This design was run with a modified .lib file in place of the original IHP SG13G2 PDK's. Gate delays, capacitances and power were changed (see the excerpt below), so these are not the results of the original IHP SG13G2. The PDK's .lef, .gds and wire RC files are unchanged.

<file path="config.mk">
export PLATFORM = ihp-sg13g2
export DESIGN_NAME = ram_stream_reader_flat
export DESIGN_NICKNAME = d
export VERILOG_FILES = /design/src/rtl/ram_stream_reader_if.sv /design/src/rtl/ram_stream_reader.sv /design/src/flat_wrapper.sv
export SDC_FILE = /design/constraint.sdc
export NUM_CORES = 1
export LEC_CHECK = 0
export ABC_AREA = 1
export ABC_CLOCK_PERIOD_IN_PS = 4900
export BUFFER_PORTS_ARGS = -buffer_cell sg13g2_buf_2
export CORE_UTILIZATION = 40
export CTS_BUF_LIST = sg13g2_buf_2 sg13g2_buf_4 sg13g2_buf_8
export CTS_CLUSTER_DIAMETER = 120
export DETAILED_ROUTE_END_ITERATION = 10
export LIB_FILES = /design/modified/sg13g2_stdcell_typ_1p20V_25C.lib
export SYNTH_ARGS = -nofsm -noshare
export SYNTH_HDL_FRONTEND = slang
export SYNTH_SLANG_ARGS = --single-unit
export TNS_END_PERCENT = 100
</file>
<file path="constraint.sdc">
create_clock -name clk -period 4.9 [get_ports clk]
set_input_delay 0.49 -clock clk [delete_from_list [all_inputs] [get_ports clk]]
set_output_delay 0.49 -clock clk [all_outputs]
set_load 0.01 [all_outputs]
</file>
<file path="src/rtl/ram_stream_reader_if.sv">
// ram_stream_reader_if: bundles the command, RAM read port and output stream of ram_stream_reader
//   master: the reader side (drives cmd_ready, rd_en/rd_addr, m_valid/m_data/m_last, busy, done)
//   slave : the environment side (drives cmd_valid/cmd_addr/cmd_len, rd_data, m_ready)
interface ram_stream_reader_if #(
  parameter int DW = 16,
  parameter int AW = 6,
  parameter int LW = 7
);
  logic          cmd_valid;
  logic          cmd_ready;
  logic [AW-1:0] cmd_addr;
  logic [LW-1:0] cmd_len;
  logic          rd_en;
  logic [AW-1:0] rd_addr;
  logic [DW-1:0] rd_data;
  logic          m_valid;
  logic          m_ready;
  logic [DW-1:0] m_data;
  logic          m_last;
  logic          busy;
  logic          done;
  modport master (
    input  cmd_valid, cmd_addr, cmd_len, rd_data, m_ready,
    output cmd_ready, rd_en, rd_addr, m_valid, m_data, m_last, busy, done
  );
  modport slave (
    output cmd_valid, cmd_addr, cmd_len, rd_data, m_ready,
    input  cmd_ready, rd_en, rd_addr, m_valid, m_data, m_last, busy, done
  );
endinterface

</file>
<file path="src/rtl/ram_stream_reader.sv">
// ram_stream_reader: burst reader for a 1-cycle synchronous-read RAM, emitting a valid/ready stream
//   clk, rst : clock, asynchronous active-high reset
//   bus      : command (cmd_*), RAM read port (rd_*), stream (m_*), busy and done pulse
module ram_stream_reader #(
  parameter int DW = 16,
  parameter int AW = 6,
  parameter int LW = 7
) (
  input logic clk,
  input logic rst,
  ram_stream_reader_if.master bus
);
  typedef enum logic [1:0] {IDLE, ISSUE, DRAIN} state_t;
  state_t        state, state_nx;
  logic [AW-1:0] base, addr_q;
  logic [LW-1:0] len, issue_cnt, beat_cnt;
  logic          inflight, done_q, accept, issue, pop, last_beat;
  logic [DW-1:0] fifo [2];
  logic          wptr, rptr;
  logic [1:0]    count;
  logic [2:0]    occ;
  assign pop       = bus.m_valid & bus.m_ready;
  assign last_beat = pop & bus.m_last;
  assign accept    = bus.cmd_ready & bus.cmd_valid;
  // buffer slots already spoken for: stored words plus the read whose data lands this cycle
  assign occ   = {1'b0, count} + {2'b0, inflight};
  // a beat leaving this cycle frees a slot, so one more read may be issued
  assign issue = state == ISSUE && occ < (pop ? 3'd3 : 3'd2);
  assign bus.cmd_ready = state == IDLE;
  assign bus.rd_en     = issue;
  // between issues the address holds the last one presented
  assign bus.rd_addr   = issue ? base + AW'(issue_cnt) : addr_q;
  assign bus.m_valid   = count != 2'd0;
  assign bus.m_data    = fifo[rptr];
  assign bus.m_last    = bus.m_valid && beat_cnt == len - LW'(1);
  assign bus.busy      = state != IDLE;
  assign bus.done      = done_q;
  always_ff @(posedge clk or posedge rst)
    if (rst) state <= IDLE;
    else     state <= state_nx;
  always_comb begin
    state_nx = state;
    if (accept && bus.cmd_len != '0) state_nx = ISSUE;
    else if (issue && issue_cnt + LW'(1) == len) state_nx = DRAIN;
    else if (state == DRAIN && last_beat) state_nx = IDLE;
  end
  always_ff @(posedge clk or posedge rst)
    if (rst) begin
      base      <= '0;
      len       <= '0;
      issue_cnt <= '0;
      beat_cnt  <= '0;
      addr_q    <= '0;
      inflight  <= 1'b0;
      done_q    <= 1'b0;
      wptr      <= 1'b0;
      rptr      <= 1'b0;
      count     <= '0;
      fifo[0]   <= '0;
      fifo[1]   <= '0;
    end else begin
      inflight <= issue;
      done_q   <= (accept && bus.cmd_len == '0) || (state == DRAIN && last_beat);
      if (accept) begin
        base      <= bus.cmd_addr;
        len       <= bus.cmd_len;
        issue_cnt <= '0;
        beat_cnt  <= '0;
      end
      if (issue) begin
        issue_cnt <= issue_cnt + LW'(1);
        addr_q    <= bus.rd_addr;
      end
      if (inflight) begin
        fifo[wptr] <= bus.rd_data;
        wptr       <= ~wptr;
      end
      if (pop) begin
        rptr     <= ~rptr;
        beat_cnt <= beat_cnt + LW'(1);
      end
      count <= count + {1'b0, inflight} - {1'b0, pop};
    end
endmodule

</file>
<file path="src/flat_wrapper.sv">
// flat-port wrapper written by rule: the top's interface ports become plain ports
module ram_stream_reader_flat 
#(
  parameter int DW = 16,
  parameter int AW = 6,
  parameter int LW = 7
)
  (clk, rst, bus_cmd_valid, bus_cmd_addr, bus_cmd_len, bus_rd_data, bus_m_ready, bus_cmd_ready, bus_rd_en, bus_rd_addr, bus_m_valid, bus_m_data, bus_m_last, bus_busy, bus_done);
  ram_stream_reader_if #(.DW(DW), .AW(AW), .LW(LW)) bus_i ();
  input logic clk;
  input logic rst;
  input wire logic [$bits(bus_i.cmd_valid)-1:0] bus_cmd_valid;
  input wire logic [$bits(bus_i.cmd_addr)-1:0] bus_cmd_addr;
  input wire logic [$bits(bus_i.cmd_len)-1:0] bus_cmd_len;
  input wire logic [$bits(bus_i.rd_data)-1:0] bus_rd_data;
  input wire logic [$bits(bus_i.m_ready)-1:0] bus_m_ready;
  output wire logic [$bits(bus_i.cmd_ready)-1:0] bus_cmd_ready;
  output wire logic [$bits(bus_i.rd_en)-1:0] bus_rd_en;
  output wire logic [$bits(bus_i.rd_addr)-1:0] bus_rd_addr;
  output wire logic [$bits(bus_i.m_valid)-1:0] bus_m_valid;
  output wire logic [$bits(bus_i.m_data)-1:0] bus_m_data;
  output wire logic [$bits(bus_i.m_last)-1:0] bus_m_last;
  output wire logic [$bits(bus_i.busy)-1:0] bus_busy;
  output wire logic [$bits(bus_i.done)-1:0] bus_done;
  assign bus_i.cmd_valid = bus_cmd_valid;
  assign bus_i.cmd_addr = bus_cmd_addr;
  assign bus_i.cmd_len = bus_cmd_len;
  assign bus_i.rd_data = bus_rd_data;
  assign bus_i.m_ready = bus_m_ready;
  assign bus_cmd_ready = bus_i.cmd_ready;
  assign bus_rd_en = bus_i.rd_en;
  assign bus_rd_addr = bus_i.rd_addr;
  assign bus_m_valid = bus_i.m_valid;
  assign bus_m_data = bus_i.m_data;
  assign bus_m_last = bus_i.m_last;
  assign bus_busy = bus_i.busy;
  assign bus_done = bus_i.done;
  ram_stream_reader #(.DW(DW), .AW(AW), .LW(LW)) u_core (.clk(clk), .rst(rst), .bus(bus_i));
endmodule
</file>
<file path="ihp-sg13g2_excerpts/config.mk">
# Some lines of ihp-sg13g2/config.mk
# A value set with ?= is a default, which the design's own settings replace.
export DONT_USE_CELLS += \
sg13g2_lgcp_1 \
sg13g2_sighold \
sg13g2_slgcp_1 \
sg13g2_dfrbp_2
export MIN_ROUTING_LAYER    ?= Metal2
export MAX_ROUTING_LAYER    ?= Metal5
</file>
<file path="ihp-sg13g2_excerpts/tech.lef">
# Some lines of ihp-sg13g2/lef/sg13g2_tech.lef
LAYER Metal1
  TYPE ROUTING ;
  DIRECTION HORIZONTAL ;
  PITCH 0.42 ;
  WIDTH 0.16 ;
END Metal1
LAYER Metal2
  TYPE ROUTING ;
  DIRECTION VERTICAL ;
  PITCH 0.48 ;
  WIDTH 0.20 ;
END Metal2
LAYER Metal3
  TYPE ROUTING ;
  DIRECTION HORIZONTAL ;
  PITCH 0.42 ;
  WIDTH 0.20 ;
END Metal3
LAYER Metal4
  TYPE ROUTING ;
  DIRECTION VERTICAL ;
  PITCH 0.48 ;
  WIDTH 0.20 ;
END Metal4
LAYER Metal5
  TYPE ROUTING ;
  DIRECTION HORIZONTAL ;
  PITCH 0.42 ;
  WIDTH 0.20 ;
END Metal5
# Some lines of ihp-sg13g2/lef/sg13g2_stdcell.lef
SITE CoreSite
  CLASS CORE ;
  SIZE 0.48 BY 3.78 ;
END CoreSite
</file>
<file path="ihp-sg13g2_excerpts/setRC.tcl">
# Some lines of ihp-sg13g2/setRC.tcl
# Resistance in kohm and capacitance in pF, per um of wire. Final timing uses extracted values instead.
set_layer_rc -layer Metal2 -resistance 2.53519E-03 -capacitance 1.69121E-04
set_layer_rc -layer Metal3 -resistance 1.54329E-03 -capacitance 1.82832E-04
set_layer_rc -layer Metal4 -resistance 6.31424E-04 -capacitance 1.66454E-04
set_layer_rc -layer Metal5 -resistance 6.84051E-04 -capacitance 8.57431E-05
set_wire_rc -signal -resistance 2.07259E-03 -capacitance 1.73072E-04
set_wire_rc -clock -resistance 2.48603E-03 -capacitance 1.44812E-04
</file>
<file path="ihp-sg13g2_excerpts/modified/cells.lib">
/* modified .lib (not the original values) */
/* Excerpt of the modified library that the flow read. It holds, for a selection of cell families,
   the type with the most total area after synthesis of run 1. It also covers part of the worst
   setup path after layout of run 1. Some of that path's arcs have their delay table, with only the
   index points near the path's slews and loads. The other tables are samples, cut to their first
   index points. Other cells, attributes and tables are omitted. */
/* /design/modified/sg13g2_stdcell_typ_1p20V_25C.lib (modified) */
library (sg13g2_stdcell_typ_1p20V_25C) {
  delay_model : table_lookup;
  capacitive_load_unit (1,pf);
  leakage_power_unit : "1pW";
  time_unit : "1ns";
  voltage_unit : "1V";
  nom_voltage : 1.2;
  power_lut_template (POWER_7x7ds1) {
    variable_1 : input_transition_time;
    variable_2 : total_output_net_capacitance;
  }
  lu_table_template (TIMING_DELAY_7x7ds1) {
    variable_1 : input_net_transition;
    variable_2 : total_output_net_capacitance;
  }
  power_lut_template (passive_POWER_7x1ds1) {
    variable_1 : input_transition_time;
  }
  cell (sg13g2_a21oi_1) {
    area : 9.072;
    cell_leakage_power : 145.386;
    pin (Y) {
      direction : "output";
      function : "!((A1*A2)+B1)";
      timing () {
        related_pin : "A1";
        timing_sense : negative_unate;
        timing_type : combinational;
        cell_fall (TIMING_DELAY_7x7ds1) {
          index_1 ("0.0966, 0.174");
          index_2 ("0.001, 0.0234");
          values ( \
            "0.0775548, 0.199204", \
            "0.0981589, 0.240957" \
          );
        }
      }
      internal_power () {
        related_pin : "B1";
        rise_power (POWER_7x7ds1) {
          index_1 ("0.0186, 0.0966, 0.174");
          index_2 ("0.001, 0.0234, 0.039");
          values ( \
            "0.00194021, 0.00232732, 0.00229161", \
            "0.00188878, 0.00211201, 0.00215356", \
            "0.00202201, 0.00204578, 0.00209726" \
          );
        }
      }
    }
    pin (A1) {
      direction : "input";
      capacitance : 0.00220016;
      rise_capacitance : 0.00217972;
      fall_capacitance : 0.0022206;
    }
    pin (A2) {
      direction : "input";
      capacitance : 0.00222613;
      rise_capacitance : 0.00225995;
      fall_capacitance : 0.00219231;
    }
    pin (B1) {
      direction : "input";
      capacitance : 0.00210115;
      rise_capacitance : 0.00215262;
      fall_capacitance : 0.00204969;
    }
  }
  cell (sg13g2_and3_1) {
    area : 12.7008;
    cell_leakage_power : 171.595;
    pin (X) {
      direction : "output";
      function : "(A*B*C)";
      timing () {
        related_pin : "A";
        timing_sense : positive_unate;
        timing_type : combinational;
        cell_rise (TIMING_DELAY_7x7ds1) {
          index_1 ("0.0186, 0.0966, 0.174");
          index_2 ("0.001, 0.0234, 0.039");
          values ( \
            "0.175306, 0.322741, 0.408468", \
            "0.237315, 0.385745, 0.472035", \
            "0.282456, 0.433879, 0.520211" \
          );
        }
      }
    }
    pin (A) {
      direction : "input";
      capacitance : 0.00266251;
      rise_capacitance : 0.00265503;
      fall_capacitance : 0.00266997;
    }
    pin (B) {
      direction : "input";
      capacitance : 0.00264013;
      rise_capacitance : 0.00268436;
      fall_capacitance : 0.0025959;
    }
    pin (C) {
      direction : "input";
      capacitance : 0.0026486;
      rise_capacitance : 0.00270544;
      fall_capacitance : 0.00259177;
    }
  }
  cell (sg13g2_buf_1) {
    area : 7.2576;
    cell_leakage_power : 242.697;
    pin (X) {
      direction : "output";
      function : "A";
    }
    pin (A) {
      direction : "input";
      capacitance : 0.00167491;
      rise_capacitance : 0.00169662;
      fall_capacitance : 0.0016532;
    }
  }
  cell (sg13g2_buf_2) {
    area : 9.072;
    pin (X) {
      direction : "output";
      function : "A";
      timing () {
        related_pin : "A";
        timing_sense : positive_unate;
        timing_type : combinational;
        cell_rise (TIMING_DELAY_7x7ds1) {
          index_1 ("0.0186, 0.0966");
          index_2 ("0.001, 0.0468, 0.078");
          values ( \
            "0.0667213, 0.15018, 0.202261", \
            "0.111275, 0.19602, 0.248044" \
          );
        }
      }
    }
    pin (A) {
      direction : "input";
      capacitance : 0.00193825;
      rise_capacitance : 0.00197062;
      fall_capacitance : 0.00190588;
    }
  }
  cell (sg13g2_dfrbpq_1) {
    area : 48.9888;
    cell_leakage_power : 913.824;
    pin (Q) {
      direction : "output";
      function : "IQ";
      timing () {
        related_pin : "CLK";
        timing_sense : non_unate;
        timing_type : rising_edge;
        cell_rise (TIMING_DELAY_7x7ds1) {
          index_1 ("0.0186, 0.0966");
          index_2 ("0.0234, 0.039");
          values ( \
            "0.412094, 0.492662", \
            "0.483046, 0.563829" \
          );
        }
      }
    }
    pin (CLK) {
      direction : "input";
      capacitance : 0.00301895;
      rise_capacitance : 0.00323659;
      fall_capacitance : 0.00276504;
      internal_power () {
        rise_power (passive_POWER_7x1ds1) {
          index_1 ("0.0186, 0.0966, 0.174");
          values ( \
            "0.0102735, 0.00991427, 0.00993882" \
          );
        }
      }
    }
    pin (D) {
      direction : "input";
      capacitance : 0.00154739;
      rise_capacitance : 0.00153639;
      fall_capacitance : 0.00155839;
    }
    pin (RESET_B) {
      direction : "input";
      capacitance : 0.00554446;
      rise_capacitance : 0.00555528;
      fall_capacitance : 0.00553543;
    }
    ff (IQ,IQN) {
      clear : "RESET_B'";
      clocked_on : "CLK";
      next_state : "D";
    }
  }
  cell (sg13g2_inv_1) {
    area : 5.4432;
    cell_leakage_power : 88.8345;
    pin (Y) {
      direction : "output";
      function : "!(A)";
      timing () {
        related_pin : "A";
        timing_sense : negative_unate;
        timing_type : combinational;
        cell_rise (TIMING_DELAY_7x7ds1) {
          index_1 ("0.0186, 0.0966, 0.174");
          index_2 ("0.001, 0.0234, 0.039");
          values ( \
            "0.0213873, 0.0882928, 0.133262", \
            "0.0414267, 0.132474, 0.179236", \
            "0.0514377, 0.167471, 0.219686" \
          );
        }
      }
    }
    pin (A) {
      direction : "input";
      capacitance : 0.00289612;
      rise_capacitance : 0.00294839;
      fall_capacitance : 0.00284387;
    }
  }
  cell (sg13g2_mux2_1) {
    area : 18.144;
    cell_leakage_power : 534.556;
    pin (X) {
      direction : "output";
      function : "(!S*A0)+(S*A1)";
      timing () {
        related_pin : "A0";
        timing_sense : positive_unate;
        timing_type : combinational;
        cell_rise (TIMING_DELAY_7x7ds1) {
          index_1 ("0.0186, 0.0966");
          index_2 ("0.001, 0.0234");
          values ( \
            "0.0886492, 0.167891", \
            "0.128499, 0.208114" \
          );
        }
      }
    }
    pin (A0) {
      direction : "input";
      capacitance : 0.00261372;
      rise_capacitance : 0.00265363;
      fall_capacitance : 0.0025738;
    }
    pin (A1) {
      direction : "input";
      capacitance : 0.00271153;
      rise_capacitance : 0.00275129;
      fall_capacitance : 0.00267178;
    }
    pin (S) {
      direction : "input";
      capacitance : 0.00474729;
      rise_capacitance : 0.00479079;
      fall_capacitance : 0.00470379;
    }
  }
  cell (sg13g2_nand2_1) {
    area : 7.2576;
    cell_leakage_power : 129.181;
    pin (Y) {
      direction : "output";
      function : "!(A*B)";
      timing () {
        related_pin : "A";
        timing_sense : negative_unate;
        timing_type : combinational;
        cell_fall (TIMING_DELAY_7x7ds1) {
          index_1 ("0.174, 0.3294");
          index_2 ("0.001, 0.0234");
          values ( \
            "0.111156, 0.340025", \
            "0.140834, 0.434592" \
          );
        }
      }
    }
    pin (A) {
      direction : "input";
      capacitance : 0.00227988;
      rise_capacitance : 0.00231284;
      fall_capacitance : 0.00224693;
    }
    pin (B) {
      direction : "input";
      capacitance : 0.00235271;
      rise_capacitance : 0.00244586;
      fall_capacitance : 0.00225956;
    }
  }
  cell (sg13g2_nor2_1) {
    area : 7.2576;
    cell_leakage_power : 186.578;
    pin (Y) {
      direction : "output";
      function : "!(A+B)";
      timing () {
        related_pin : "B";
        timing_sense : negative_unate;
        timing_type : combinational;
        cell_rise (TIMING_DELAY_7x7ds1) {
          index_1 ("0.0186, 0.0966");
          index_2 ("0.001, 0.0234");
          values ( \
            "0.0474946, 0.224965", \
            "0.0781465, 0.272272" \
          );
        }
      }
      internal_power () {
        related_pin : "B";
        rise_power (POWER_7x7ds1) {
          index_1 ("0.0186, 0.0966, 0.174");
          index_2 ("0.001, 0.0234");
          values ( \
            "0.00249055, 0.00295639", \
            "0.00239755, 0.00267397", \
            "0.00256935, 0.00264931" \
          );
        }
      }
    }
    pin (A) {
      direction : "input";
      capacitance : 0.00279743;
      rise_capacitance : 0.00277121;
      fall_capacitance : 0.00282365;
    }
    pin (B) {
      direction : "input";
      capacitance : 0.00268554;
      rise_capacitance : 0.00275335;
      fall_capacitance : 0.00261771;
    }
  }
  cell (sg13g2_o21ai_1) {
    area : 9.072;
    cell_leakage_power : 203.89;
    pin (Y) {
      direction : "output";
      function : "!((A1+A2)*B1)";
      timing () {
        related_pin : "A2";
        timing_sense : negative_unate;
        timing_type : combinational;
        cell_rise (TIMING_DELAY_7x7ds1) {
          index_1 ("0.174, 0.3294, 0.6408");
          index_2 ("0.001, 0.0234, 0.039");
          values ( \
            "0.11614, 0.306871, 0.422604", \
            "0.148009, 0.376096, 0.49865", \
            "0.195044, 0.486622, 0.631731" \
          );
        }
      }
    }
    pin (A1) {
      direction : "input";
      capacitance : 0.00343898;
      rise_capacitance : 0.00353346;
      fall_capacitance : 0.0033445;
    }
    pin (A2) {
      direction : "input";
      capacitance : 0.00340741;
      rise_capacitance : 0.00359809;
      fall_capacitance : 0.00321673;
    }
    pin (B1) {
      direction : "input";
      capacitance : 0.00327382;
      rise_capacitance : 0.00336561;
      fall_capacitance : 0.00318203;
    }
  }
  cell (sg13g2_or2_1) {
    area : 9.072;
    cell_leakage_power : 279.195;
    pin (X) {
      direction : "output";
      function : "(A+B)";
      timing () {
        related_pin : "A";
        timing_sense : positive_unate;
        timing_type : combinational;
        cell_rise (TIMING_DELAY_7x7ds1) {
          index_1 ("0.0186, 0.0966");
          index_2 ("0.001, 0.0234");
          values ( \
            "0.103715, 0.225107", \
            "0.172096, 0.294452" \
          );
        }
      }
    }
    pin (A) {
      direction : "input";
      capacitance : 0.0021725;
      rise_capacitance : 0.00216418;
      fall_capacitance : 0.00218081;
    }
    pin (B) {
      direction : "input";
      capacitance : 0.00202147;
      rise_capacitance : 0.00206708;
      fall_capacitance : 0.00197584;
    }
  }
  cell (sg13g2_xnor2_1) {
    area : 14.5152;
    cell_leakage_power : 364.214;
    pin (Y) {
      direction : "output";
      function : "!(A^B)";
      timing () {
        related_pin : "A";
        timing_sense : non_unate;
        timing_type : combinational;
        cell_rise (TIMING_DELAY_7x7ds1) {
          index_1 ("0.0186, 0.0966");
          index_2 ("0.001, 0.0234, 0.039");
          values ( \
            "0.104984, 0.359781, 0.53335", \
            "0.15814, 0.421865, 0.596136" \
          );
        }
      }
    }
    pin (A) {
      direction : "input";
      capacitance : 0.00455365;
      rise_capacitance : 0.00458053;
      fall_capacitance : 0.00452677;
    }
    pin (B) {
      direction : "input";
      capacitance : 0.00412153;
      rise_capacitance : 0.00413878;
      fall_capacitance : 0.00410428;
    }
  }
}
</file>
The following results are with the modified .lib, not the original.
Word level (Yosys, flattened, before mapping)
Index checks and enable logic that the tools add are counted.
{ "op_classes": {"addsub": 7, "mul": 0, "n_div": 0, "order_cmp": 4, "eq_ne": 4, "shifts": 0, "muxes": 14, "n_bitwise": 7, "reduce_logical": 16} }
{ "ops": {"columns": ["cell", "count"], "rows": [
  ["2-to-1 mux 16 bit", 4],
  ["bitwise mux 32 bit", 1],
  ["2-to-1 mux 7 bit", 3],
  ["demux 16 bit (select 1 bit)", 1],
  ["adder 7 x 1 -> 7 bit, second input constant", 2],
  ["equality test 7 bit", 2],
  ["nonzero test 2 bit", 4],
  ["logical AND 1 bit", 7],
  ["zero test 7 bit", 1],
  ["nonzero test 7 bit", 1],
  ["subtractor 7 x 1 -> 7 bit, second input constant", 1],
  ["adder 6 bit", 1],
  ["2-to-1 mux 2 bit", 3],
  ["2-to-1 mux 6 bit", 1],
  [">= comparator 2 bit, second input constant", 2],
  ["NOT 1 -> 2 bit", 2],
  ["adder 2 x 1 -> 3 bit", 1],
  ["bitwise AND 1 bit", 3],
  ["< comparator 3 bit", 1],
  ["nonzero test 3 bit", 1],
  ["adder 2 x 1 -> 2 bit", 1],
  ["equality test 2 x 1 -> 1 bit, second input constant", 1],
  ["equality test 2 bit, second input constant", 1],
  ["zero test 2 bit", 1],
  ["5 further kinds", 6]
]} }
{ "word_totals": {"register_bits": 73, "latchBits": 0, "ramBits": 0, "rom_bits": 0, "in_bits": 33, "output_inout_bits": 28, "wordCells": 65, "n_memories": 0} }

Logic depth before layout (Yosys ltp)
Gate-level depths: netlist of run 1.
{ "depth": {"word_depth": 8, "ltp_mapped": 12, "mapped_depth_nobuf": 11} }

Worst setup path after synthesis of run 1
OpenSTA, ideal clock, no wires.
{ "synth_path": {"path_type": "reg2out", "start": "reg u_core.issue_cnt[0]", "end": "out bus_rd_addr[5]", "arrival_time_ns": 1.428, "required_time_ns": 4.410, "slack_ns": 2.982, "stages_incl_launch_ff": 12, "n_path_buf": 1, "cell_sequence": "dfrbpq_1 buf_16 nand2_1 o21ai_1 a21oi_1 nor2_1 nor2b_1 nor2b_1 nor2_1 nor2b_1 nor2_1 a21oi_1"} }
{ "synth_between": {"elab_chain_cells": 2} }
{ "synth_rtl": {"columns": ["element", "line", "source"], "rows": [
  ["from (decl)", "ram_stream_reader.sv:16", "logic [LW-1:0] len, issue_cnt, beat_cnt;"],
  ["from (signal assigned)", "ram_stream_reader.sv:71", "issue_cnt <= issue_cnt + LW'(1);"],
  ["adder 6 bit", "ram_stream_reader.sv:32", "assign bus.rd_addr = issue ? base + AW'(issue_cnt) : addr_q;"],
  ["2-to-1 mux 6 bit", "ram_stream_reader.sv:32", null],
  ["to (decl)", "flat_wrapper.sv:19", "output wire logic [$bits(bus_i.rd_addr)-1:0] bus_rd_addr;"]
]} }
No other way between the ends.

Worst setup path in the final report of run 1
Same ends and word-level chain as after synthesis.

Cells and area after synthesis of run 1, for the excerpt's cell types
{ "synth_cell_usage": {"columns": ["cell", "count", "total_area_um2"], "rows": [
  ["dfrbpq_1", 73, 3576.2],
  ["nor2_1", 99, 718.5],
  ["a21oi_1", 73, 662.3],
  ["inv_1", 72, 391.9],
  ["mux2_1", 20, 362.9],
  ["xnor2_1", 11, 159.7],
  ["o21ai_1", 13, 117.9],
  ["nand2_1", 16, 116.1],
  ["buf_1", 13, 94.3],
  ["and3_1", 1, 12.7],
  ["buf_2", 1, 9.1],
  ["or2_1", 1, 9.1],
  ["types not in the excerpt (15)", 53, 587.5],
  ["total", 446, 6818.2]
]} }

Cell delays on the worst setup path of the routed design of run 1
Loads are pin plus wire capacitance. Wire resistance can move a delay away from a plain table lookup.
{ "layout_path_start": {"path_type": "reg2out", "launch_clk_at_ns": 0.3509} }
{ "layout_arcs": {"columns": ["cell", "pins", "edge_in_out", "wire_delay_in_ns", "input_transition_ns", "output_load_pF", "arc_delay_ns"], "rows": [
  ["dfrbpq_1", "CLK -> Q", "rise -> rise", 0.0000, 0.0380, 0.0372, 0.5009],
  ["nand2_1", "A -> Y", "rise -> fall", 0.0004, 0.2900, 0.0107, 0.2534],
  ["o21ai_1", "A2 -> Y", "fall -> rise", 0.0000, 0.1979, 0.0081, 0.1832],
  ["a21oi_1", "A1 -> Y", "rise -> fall", 0.0001, 0.1440, 0.0084, 0.1346],
  ["nor2_1", "B -> Y", "fall -> rise", 0.0001, 0.0957, 0.0040, 0.1036],
  ["nor2b_1", "A -> Y", "rise -> fall", 0.0000, 0.0879, 0.0067, 0.0798],
  ["nor2b_1", "A -> Y", "fall -> rise", 0.0000, 0.0531, 0.0108, 0.1417],
  ["nor2_1", "B -> Y", "rise -> fall", 0.0001, 0.1444, 0.0035, 0.0810],
  ["nor2b_1", "A -> Y", "fall -> rise", 0.0000, 0.0598, 0.0037, 0.0857],
  ["nor2_1", "B -> Y", "rise -> fall", 0.0000, 0.0741, 0.0052, 0.0672],
  ["a21oi_1", "A1 -> Y", "fall -> rise", 0.0000, 0.0607, 0.0032, 0.0836],
  ["buf_2", "A -> X", "rise -> rise", 0.0000, 0.0647, 0.0124, 0.1140]
]} }
{ "layout_capture": {"arrival_time_ns": 2.1806, "required_time_ns": 4.4100, "slack_ns": 2.2294} }

The following results are with the modified .lib, not the original.
==> results of run 1 <==
[cells in the final DEF, fill, tap and decap left out, types with 15 or more instances in the layout]
cell type / Yosys / layout
a21oi_1: 73 / 73
buf_1: 13 / 28
buf_2: 1 / 60
buf_8: 0 / 16
dfrbpq_1: 73 / 73
inv_1: 72 / 79
mux2_1: 20 / 20
nand2_1: 16 / 16
nor2_1: 99 / 99
nor3_1: 15 / 15
[registers in the layout, summed over array words and instances, names as in the netlist]
| register | count |
|---|---|
| u_core.addr_q | 6 |
| u_core.base | 6 |
| u_core.beat_cnt | 7 |
| u_core.bus.done | 1 |
| u_core.count | 2 |
| u_core.fifo | 32 |
| u_core.inflight | 1 |
| u_core.issue_cnt | 7 |
| u_core.len | 7 |
| u_core.rptr | 1 |
| u_core.state | 2 |
| u_core.wptr | 1 |
[through the flow]
| step | worst slack, ns | power, mW |
|---|---|---|
| 6_report | 2.23 | 1.37 |
| 5_1_grt | 1.88 | 1.43 |
| 4_1_cts | 2.22 | 1.38 |
| 3_5_place_dp | 2.63 | 0.898 |
| 3_3_place_gp | 2.70 | 0.894 |
| 2_1_floorplan | 2.37 | 0.857 |
[worst max-delay path, cell delays in order (launching register included)]
cell and delay (ns):
dfrbpq_1 0.50, nand2_1 0.25, o21ai_1 0.18, a21oi_1 0.13
nor2_1 0.10, nor2b_1 0.08, nor2b_1 0.14, nor2_1 0.08
nor2b_1 0.09, nor2_1 0.07, a21oi_1 0.08, buf_2 0.11
[logic make-up after synthesis]
group	count (synthesis)
compound gates	96
xor+xnor	13
buf+inv	87
flops	73
mux	20
simple gates	157
[power groups by stage]
| stage | Clock, mW | Sequential [mW] | Combinational, mW |
|---|---|---|---|
| 2_1_floorplan | 0 | 0.751 | 0.107 |
| 3_3_place_gp | 0 | 0.761 | 0.133 |
| 3_5_place_dp | 0 | 0.762 | 0.136 |
| 4_1_cts | 0.492 | 0.754 | 0.136 |
| 5_1_grt | 0.520 | 0.756 | 0.151 |
| 6_report | 0.482 | 0.753 | 0.133 |
[Yosys cell counts (2+ instances only)]
master / count / area (µm²)
a21oi_1: 73 / 662
a22oi_1: 9 / 97.6
buf_1: 13 / 94.3
dfrbpq_1: 73 / 3580
inv_1: 72 / 392
mux2_1: 20 / 363
nand2_1: 16 / 116
nand2_2: 3 / 32.7
nand2b_1: 2 / 18.1
nand3_1: 5 / 45.4
nor2_1: 99 / 719
nor2_2: 3 / 32.7
nor2b_1: 6 / 54.4
nor3_1: 15 / 136
nor4_1: 2 / 21.8
o21ai_1: 13 / 118
xnor2_1: 11 / 160
xor2_1: 2 / 29.0
[final cells by class]
type                    count  area, µm²  share of cell area (%)
flip-flops and latches     73       3580                    45.6
repair buffers             88        748                    9.53
clock buffers              17        392                    4.99
inverters                  72        392                    4.99
multi-input cells         286       2700                    34.4
clock inverters             7       38.1                   0.486
[layer usage]
metal	up-vias	GRT usage [%]	part of all wire (%)	routed length, µm
Metal5	-	0	0.11	13
Metal4	3	0	1.4	170
Metal3	44	10.4	46	5590
Metal2	1328	15.4	52	6260
Metal1	1680	-	-	-
[worst paths after layout]
check,slack (ns),from,end,cells after the start
max in group asynchronous,3.11,rst,u_core.len[6],6
max,2.23,u_core.issue_cnt[0],bus_rd_addr[5],11
min reg2reg,0.51,u_core.count[1],u_core.count[1],1
min in group asynchronous,0.58,rst,u_core.fifo[10],2
max reg2reg,2.83,u_core.issue_cnt[0],u_core.state[1],8
min,0.36,bus_rd_data[7],u_core.fifo[23],3
==> flow_metrics.py, run 1 <==
metrics = {
    "outcome": {
        "outcome": "finished with violations",
        "violations": "fanout limit",
    },
    "timing": {
        "hold_violations": 0,
        "min_period_over_period_pct": 54.5,
        "drv_slew": 0,
        "worst_pin_slew_ns": 0.291,
        "fanout_violations": 1,
        "period_needed_ns": 2.67,
        "max_freq_ghz": 0.374,
        "relSlewSlack_pct": 88.4,
        "clock_skew_ns": 0.00496,
        "finalSetupViolations": 0,
        "whs_ns": 0.357,
        "setup_tns_ns": 0,
        "rsz0062_at_grt": "false",
    },
    "place": {
        "dp_cells": 519,
        "dp.final_hpwl_mm": 9.58,
        "port_buffers": 60,
        "place_congestion": 0.518,
        "placed_area_um2": 7420,
    },
    "synthesis": {
        "syn_nets": 479,
        "synth.ff_latch_count": 73,
        "synth_compound_area_share_pct": 13.1,
        "synth_comb_area_leader": "simple AND/OR/NAND/NOR gates",
        "ys_types": 27,
        "synth_mux_area_share_pct": 5.32,
        "syn_area_um2": 6820,
        "synth_xor_xnor_area_share_pct": 2.77,
        "synth_warnings": 1,
        "avgSynthCellArea_um2": 15.3,
        "syn_inst": 446,
        "synthSimpleGateAreaFrac_pct": 18.4,
        "yosysSeqAreaShare_pct": 52.5,
        "synthFlopType": "dfrbpq_1",
    },
    "clock_tree": {
        "cts_tree": "built",
        "worstSkewPairLatency_ns": 0.35,
        "clock_path_buffers": 2,
        "cts.sinks": 73,
        "clkTransAtPathRegs_ns": 0.04,
        "cts_buffers": 17,
        "htreeDepth": 4,
        "root_buffer": "buf_4",
        "ctsResizeCount": 0,
        "postCtsSetupBuffers": 0,
        "cts_hold_repair.buffers": 0,
    },
    "power": {
        "swShare_pct": 17.2,
        "p_int_mw": 1.13,
        "seqPwrFrac_pct": 55.1,
        "ir_worst_vdd_mv": 2.68,
        "p_clk_share_pct": 35.2,
        "leakage_nw": 1040,
        "pwr-share-comb_pct": 9.7,
        "power_density_nw_per_um2": 174,
        "switchingPower_mw": 0.235,
    },
    "floorplanning": {
        "start_util_pct": 40.8,
        "num_rows": 34,
        "die-area_um2": 27400,
        "pin_count": 61,
        "die_h_um": 166,
        "n_tap_cell": 0,
        "die_w_um": 166,
        "core_um2": 16700,
    },
    "drt": {
        "firstDrtPassIters": 4,
        "vias_per_cell": 5.63,
        "drt.antenna.violating_nets": 0,
        "dr_total_vias": 3055,
        "drcViolationCount": 0,
        "drt_iter0_markers": 158,
        "drt-wirelength-per-cell_um": 22.2,
        "wl_mm": 12.0,
    },
    "worst_setup_path": {
        "end_kind": "primary output",
        "startpoint_type": "flop",
        "required_ns": 4.41,
        "cp.arrival_ns": 2.18,
        "cp_max_fo": 8,
        "path_class": "flop to primary output",
    },
    "layout": {
        "final_area_um2": 7850,
        "syn2layout_area_growth_pct": 15.1,
        "final_util_pct": 46.9,
        "nNetsFinal": 571,
        "nFillCells": 1009,
        "stdcell_count": 543,
        "n_antenna_cell": 0,
        "drive_above_1_share_pct": 15.8,
    },
    "global_route": {
        "grt_use_total_pct": 6.32,
        "grt_pass1_vias": 3208,
        "antenna_found_initial": 0,
        "grt_pass1_wl_mm": 19.5,
        "grt-ovfl-total": 0,
        "grt_max_degree": 17,
    },
    "flow_run": {
        "timing.max_cap.violations": 0,
    },
    "hold_path": {
        "min_path_type": "primary input to flop",
    },
}
Power figures use the tool's default switching activity.
==> run 2: changes to the inputs <==
- ABC_AREA: 1 -> 0
- ABC_CLOCK_PERIOD_IN_PS: 4900 -> 2560
- clock period: 4.9 -> 2.56 ns (I/O delays scaled with it)
The following results are with the modified .lib, not the original.
==> run 2 against run 1 <==
Against the previous run:
- the flow still finishes with violations (fanout limit)
- clock skew rose by 0.0058 ns
- worst hold slack worse by 0.23 ns
- wire length decreased by 5.5%
- largest cell class unchanged
- highest routed layer is now Metal4
==> flow_metrics.py, run 2 <==
metrics = {
    "drt": {
        "wl_mm": 11.4,
        "firstDrtPassIters": 4,
        "drt_iter0_markers": 101,
        "drt.antenna.violating_nets": 0,
        "drt-wirelength-per-cell_um": 25.1,
        "drcViolationCount": 0,
        "vias_per_cell": 6.01,
        "dr_total_vias": 2724,
    },
    "global_route": {
        "grt_max_degree": 17,
        "grt_use_total_pct": 5.85,
        "grt_pass1_wl_mm": 17.8,
        "metal3_usage_pct": 9.80,
        "metal2_usage_pct": 14.0,
        "top_usage_layer": "Metal2",
        "grt_pass1_vias": 2856,
        "grt-ovfl-total": 0,
        "use_metal4_pct": 0,
        "antenna_found_initial": 0,
    },
    "synthesis": {
        "yosys-top-cells-count": "73 x dfrbpq_1, 65 x mux2_1, 37 x o21ai_1",
        "ys_types": 29,
        "yosysSeqAreaShare_pct": 52.4,
        "syn_nets": 380,
        "synth_warnings": 1,
        "synth.ff_latch_count": 73,
        "synth.most_common_cell": "dfrbpq_1",
        "ys_top_cells_by_area": "dfrbpq_1 52%, mux2_1 17%, o21ai_1 4.9%, xnor2_1 3.8%, nand2_1 2.6%",
        "synthFlopType": "dfrbpq_1",
        "syn_inst": 347,
        "synth_top_area_cell": "dfrbpq_1",
        "synth_top_area_share_pct": 52.4,
        "avgSynthCellArea_um2": 19.7,
        "syn_area_um2": 6820,
    },
    "place": {
        "place_ws_ns": 0.337,
        "port_buffers": 60,
        "dp.final_hpwl_mm": 8.54,
        "place_congestion": 0.497,
    },
    "layout": {
        "largest_register": "u_core.fifo",
        "n_antenna_cell": 0,
        "nNetsFinal": 481,
        "largest_reg_flops": 32,
        "nFillCells": 977,
        "drive_above_1_share_pct": 19.4,
        "syn2layout_area_growth_pct": 15.7,
        "mostFrequentLayoutCell": "dfrbpq_1",
        "final_util_pct": 47.2,
        "mostFrequentLayoutCells": "69 x dfrbpq_1, 65 x mux2_1, 62 x buf_2",
    },
    "timing": {
        "finalSetupViolations": 0,
        "min_period_over_period_pct": 93.1,
        "drv_slew": 0,
        "fin_ws_ns": 0.176,
        "hold_violations": 0,
        "period_needed_ns": 2.38,
        "relSlewSlack_pct": 86.8,
        "fanout_violations": 1,
        "max_freq_ghz": 0.419,
        "clock_skew_ns": 0.0108,
        "worst_pin_slew_ns": 0.332,
    },
    "floorplanning": {
        "die_h_um": 166,
        "start_util_pct": 40.8,
        "pin_count": 61,
        "num_rows": 34,
        "n_tap_cell": 0,
        "die_w_um": 166,
        "die-area_um2": 27400,
        "core_um2": 16700,
    },
    "worst_setup_path": {
        "cp_slowest_stage_delay_ns": 0.41,
        "slowest_stage": "dfrbpq_2",
        "end_kind": "primary output",
        "cp.arrival_ns": 2.13,
        "path_class": "flop to primary output",
        "cp_max_fo": 8,
        "critical_path.cell_chain": "nand2b_1 -> a21oi_1 -> o21ai_1 -> buf_2 -> buf_1 -> nand2_1 -> o21ai_1 -> buf_2",
        "startpoint_type": "flop",
        "required_ns": 2.30,
    },
    "power": {
        "seqPwrFrac_pct": 59.3,
        "p_total_mw": 2.42,
        "switchingPower_mw": 0.334,
        "p_clk_share_pct": 38.6,
        "p_int_mw": 2.09,
        "pwr-share-comb_pct": 2.1,
        "swShare_pct": 13.8,
        "leakage_nw": 1050,
        "ir_worst_vdd_mv": 6.15,
        "power_density_nw_per_um2": 307,
    },
    "clock_tree": {
        "cts_buffers": 17,
        "clock_path_buffers": 2,
        "clkTransAtPathRegs_ns": 0.04,
        "cts_tree": "built",
        "root_buffer": "buf_4",
        "cts.sinks": 73,
        "cts_hold_repair.buffers": 0,
        "htreeDepth": 4,
        "worstSkewPairLatency_ns": 0.37,
    },
    "flow_run": {
        "timing.max_cap.violations": 0,
    },
    "hold_path": {
        "min_path_type": "primary input to flop",
    },
    "outcome": {
        "violations": "fanout limit",
        "outcome": "finished with violations",
    },
}
[run 2: cell count changes in the layout (fill, tap and decap cells not counted), sizes merged, moves of 9 or more]
cell | before | now
nor2 | 102 | 17
inv | 79 | 16
a21oi | 74 | 12
mux2 | 20 | 65
o21ai | 13 | 37
buf | 105 | 121
nor3 | 16 | 5
xor2 | 2 | 11
[run 2: per-stage QoR]
step	area, µm²	hold slack, ns	TNS (ns)	std cells
detailed placement	7350	0.506	0	416
global placement	7350	0.497	0	416
global route	7890	0.0837	-0.0268	453
CTS	7790	0.121	0	442
finish	7890	0.130	0	453
floorplan	6820	0.437	0	347
[run 2: final timing paths]
kind | cells after the start | startpoint | endpoint | slack, ns
min in group asynchronous | 2 | rst | u_core.issue_cnt[1] | 0.33
max reg2reg | 6 | u_core.issue_cnt[1] | u_core.state[0] | 0.37
max in group asynchronous | 4 | rst | u_core.fifo[20] | 1.53
min | 2 | bus_cmd_addr[4] | u_core.base[4] | 0.13
min reg2reg | 2 | u_core.addr_q[3] | u_core.addr_q[3] | 0.51
max | 8 | u_core.inflight | bus_rd_addr[4] | 0.18
[run 2: layout make-up]
type / count / area (µm²) / share of cell area (%)
clock inverters: 7 / 38.1 / 0.483
inverters: 9 / 49.0 / 0.621
repair buffers: 104 / 867 / 11.0
clock buffers: 17 / 392 / 4.97
flip-flops and latches: 73 / 3580 / 45.4
multi-input cells: 243 / 2960 / 37.5
[run 2: repair_timing]
item	CTS	global route
endpoints found under the hold margin	0	0
setup buffers	2	11
gates resized for setup	0	8
gates cloned	0	0
setup endpoints to repair	3	6
pin swaps	1	3
[run 2: logic make-up (layout without fill, tap and decap cells)]
| family | count (synthesis) | count (layout) | synth area share, % |
|---|---|---|---|
| AND/OR/NAND/NOR | 93 | 93 | 12.0 |
| multiplexers | 65 | 65 | 17.3 |
| AO/OA/AOI/OAI | 56 | 56 | 7.82 |
| buffers and inverters | 31 | 137 | 4.26 |
| XOR/XNOR | 29 | 29 | 6.17 |
| flip-flops | 73 | 73 | 52.4 |
[run 2: metal layers]
metal	up-vias	wire [µm]
Metal1	1466	-
Metal2	1240	6050
Metal4	0	75
Metal3	18	5250
Metal5	-	0
[run 2: critical path, delay by kind of cell, from the launching register on]
kind	cells	cell delay, ns
simple gates	2	0.37
flops	1	0.41
buf+inv	3	0.54
compound gates	3	0.44
[run 2: power by group through the flow]
stage | logic (mW) | clock network (mW) | registers [mW]
after floorplan | 0.0181 | 0 | 1.45
after global placement | 0.0500 | 0 | 1.45
after detailed placement | 0.0507 | 0 | 1.45
after CTS | 0.0511 | 0.953 | 1.43
after global routing | 0.0554 | 1.01 | 1.43
final | 0.0501 | 0.935 | 1.44
==> run 3: changes to the inputs <==
- ABC_AREA: 0 -> 1
The following results are with the modified .lib, not the original.
==> run 3 against run 2 <==
Against the previous run:
- the flow still finishes with violations (fanout limit)
- first-iteration DRC count is 41% higher
- critical path depth rose by 3
- setup slack improved by 0.075 ns
- core utilization about the same
- global-route usage up 0.26 points
- die area about the same
==> flow_metrics.py, run 3 (synthesis gave the netlist of run 1 again) <==
metrics = {
    "outcome": {
        "outcome": "finished with violations",
        "violations": "fanout limit",
    },
    "global_route": {
        "grt-ovfl-total": 0,
        "grt_pass1_wl_mm": 19.1,
        "grt_pass1_vias": 3298,
        "antenna_found_initial": 0,
        "grt_use_total_pct": 6.11,
        "grt_max_degree": 17,
    },
    "timing": {
        "rsz0062_at_grt": "false",
        "fanout_violations": 1,
        "setup_tns_ns": 0,
        "fin_ws_ns": 0.251,
        "hold_violations": 0,
        "finalSetupViolations": 0,
        "worst_pin_slew_ns": 0.396,
        "period_needed_ns": 2.31,
        "whs_ns": 0.118,
        "min_period_over_period_pct": 90.2,
        "clock_skew_ns": 0.00483,
        "drv_slew": 0,
        "relSlewSlack_pct": 84.2,
        "max_freq_ghz": 0.433,
    },
    "floorplanning": {
        "num_rows": 34,
        "die_h_um": 166,
        "n_tap_cell": 0,
        "die-area_um2": 27400,
        "die_w_um": 166,
        "core_um2": 16700,
        "start_util_pct": 40.8,
        "pin_count": 61,
    },
    "clock_tree": {
        "root_buffer": "buf_4",
        "htreeDepth": 4,
        "cts_buffers": 17,
        "cts_tree": "built",
        "clock_path_buffers": 2,
        "cts_hold_repair.buffers": 0,
        "postCtsSetupBuffers": 0,
        "clkTransAtPathRegs_ns": 0.04,
        "ctsResizeCount": 0,
        "worstSkewPairLatency_ns": 0.36,
        "cts.sinks": 73,
    },
    "layout": {
        "largest_register": "u_core.fifo",
        "nFillCells": 1030,
        "seq_area_um2": 3580,
        "mostFrequentLayoutCells": "99 x nor2_1, 79 x inv_1, 73 x a21oi_1",
        "mostFrequentLayoutCell": "nor2_1",
        "drive_above_1_share_pct": 16.5,
        "n_antenna_cell": 0,
        "syn2layout_area_growth_pct": 15.6,
        "nNetsFinal": 575,
        "largest_reg_flops": 32,
        "multiInputGateArea_um2": 2710,
    },
    "drt": {
        "dr_total_vias": 3089,
        "drcViolationCount": 0,
        "drt_iter0_markers": 142,
        "drt-wirelength-per-cell_um": 21.3,
        "drt.antenna.violating_nets": 0,
        "wl_mm": 11.7,
        "vias_per_cell": 5.65,
        "firstDrtPassIters": 4,
    },
    "place": {
        "port_buffers": 60,
        "place_ws_ns": 0.539,
        "dp.final_hpwl_mm": 9.22,
        "place_congestion": 0.526,
    },
    "hold_path": {
        "hold_depth": 3,
        "min_path_type": "primary input to flop",
    },
    "power": {
        "seqPwrFrac_pct": 55.0,
        "ir_worst_vdd_mv": 7.03,
        "p_clk_share_pct": 35.3,
        "swShare_pct": 17.4,
        "power_density_nw_per_um2": 333,
        "leakage_nw": 1030,
        "switchingPower_mw": 0.456,
        "p_int_mw": 2.17,
        "pwr-share-comb_pct": 9.7,
    },
    "worst_setup_path": {
        "end_kind": "primary output",
        "required_ns": 2.30,
        "cp_max_fo": 8,
        "cp.arrival_ns": 2.05,
        "reg2reg_depth": 8,
        "path_class": "flop to primary output",
        "startpoint_type": "flop",
    },
    "flow_run": {
        "timing.max_cap.violations": 0,
    },
}
run 3: cell count changes in the layout (fill, tap and decap cells not counted), moves of 4 or more:
cell	delta
nor2b_1	-4
a21oi_1	+61
o21ai_1	-24
mux2_1	-45
nand3_1	-6
nor3_1	+10
a22oi_1	+7
xor2_1	-9
nand2_1	-7
inv_1	+63
nor2_1	+82
buf_1	-11
xnor2_1	-7
run 3: final timing paths:
check / from / to / slack [ns]
max in group asynchronous: rst / u_core.len[2] / 1.43
worst min-delay path: bus_rd_data[0] / u_core.fifo[0] / 0.12
worst max register to register: u_core.issue_cnt[1] / u_core.state[1] / 0.67
worst min register to register: u_core.base[4] / u_core.base[4] / 0.51
worst max-delay path: u_core.inflight / bus_rd_addr[2] / 0.25
min in group asynchronous: rst / u_core.fifo[0] / 0.42
run 3: worst max-delay path: stages (launching register included):
cell and delay, ns:
dfrbpq_1 0.36, inv_1 0.11, nor3_1 0.20, o21ai_1 0.11
nand2_1 0.07, buf_1 0.13, inv_1 0.13, buf_2 0.15
buf_1 0.15, nor2_1 0.13, a21oi_1 0.06, buf_2 0.12
run 3: cell type report:
class | instances | area share (%)
Sequential cell | 73 | 45.4
Multi-Input combinational cell | 286 | 34.3
Timing Repair Buffer | 92 | 9.87
Clock buffer | 17 | 4.97
Inverter | 72 | 4.97
Clock inverter | 7 | 0.483
run 3: per-stage QoR:
| stage | total power, mW | instances | cell area [µm²] | util (%) |
|---|---|---|---|---|
| floorplan | 1.64 | 446 | 6820 | - |
| global placement | 1.71 | 523 | 7450 | 44.6 |
| detailed placement | 1.72 | 523 | 7450 | 44.6 |
| CTS | 2.65 | 547 | 7880 | 47.1 |
| global route | 2.74 | 547 | 7890 | 47.2 |
| finish | 2.63 | 547 | 7890 | 47.2 |
run 3: power groups by stage:
stage	sequential [mW]	combinational, mW	clock (mW)
CTS	1.45	0.256	0.950
floorplan	1.44	0.204	0
global placement	1.46	0.251	0
finish	1.45	0.254	0.927
detailed placement	1.46	0.254	0
global route	1.45	0.282	1.00
run 3: routing by layer:
| metal | track usage, % | vias up | wire length, µm |
|---|---|---|---|
| Metal1 | - | 1693 | - |
| Metal2 | 14.4 | 1373 | 6030 |
| Metal3 | 10.4 | 23 | 5570 |
| Metal4 | 0 | 0 | 74 |
| Metal5 | 0 | - | 0 |
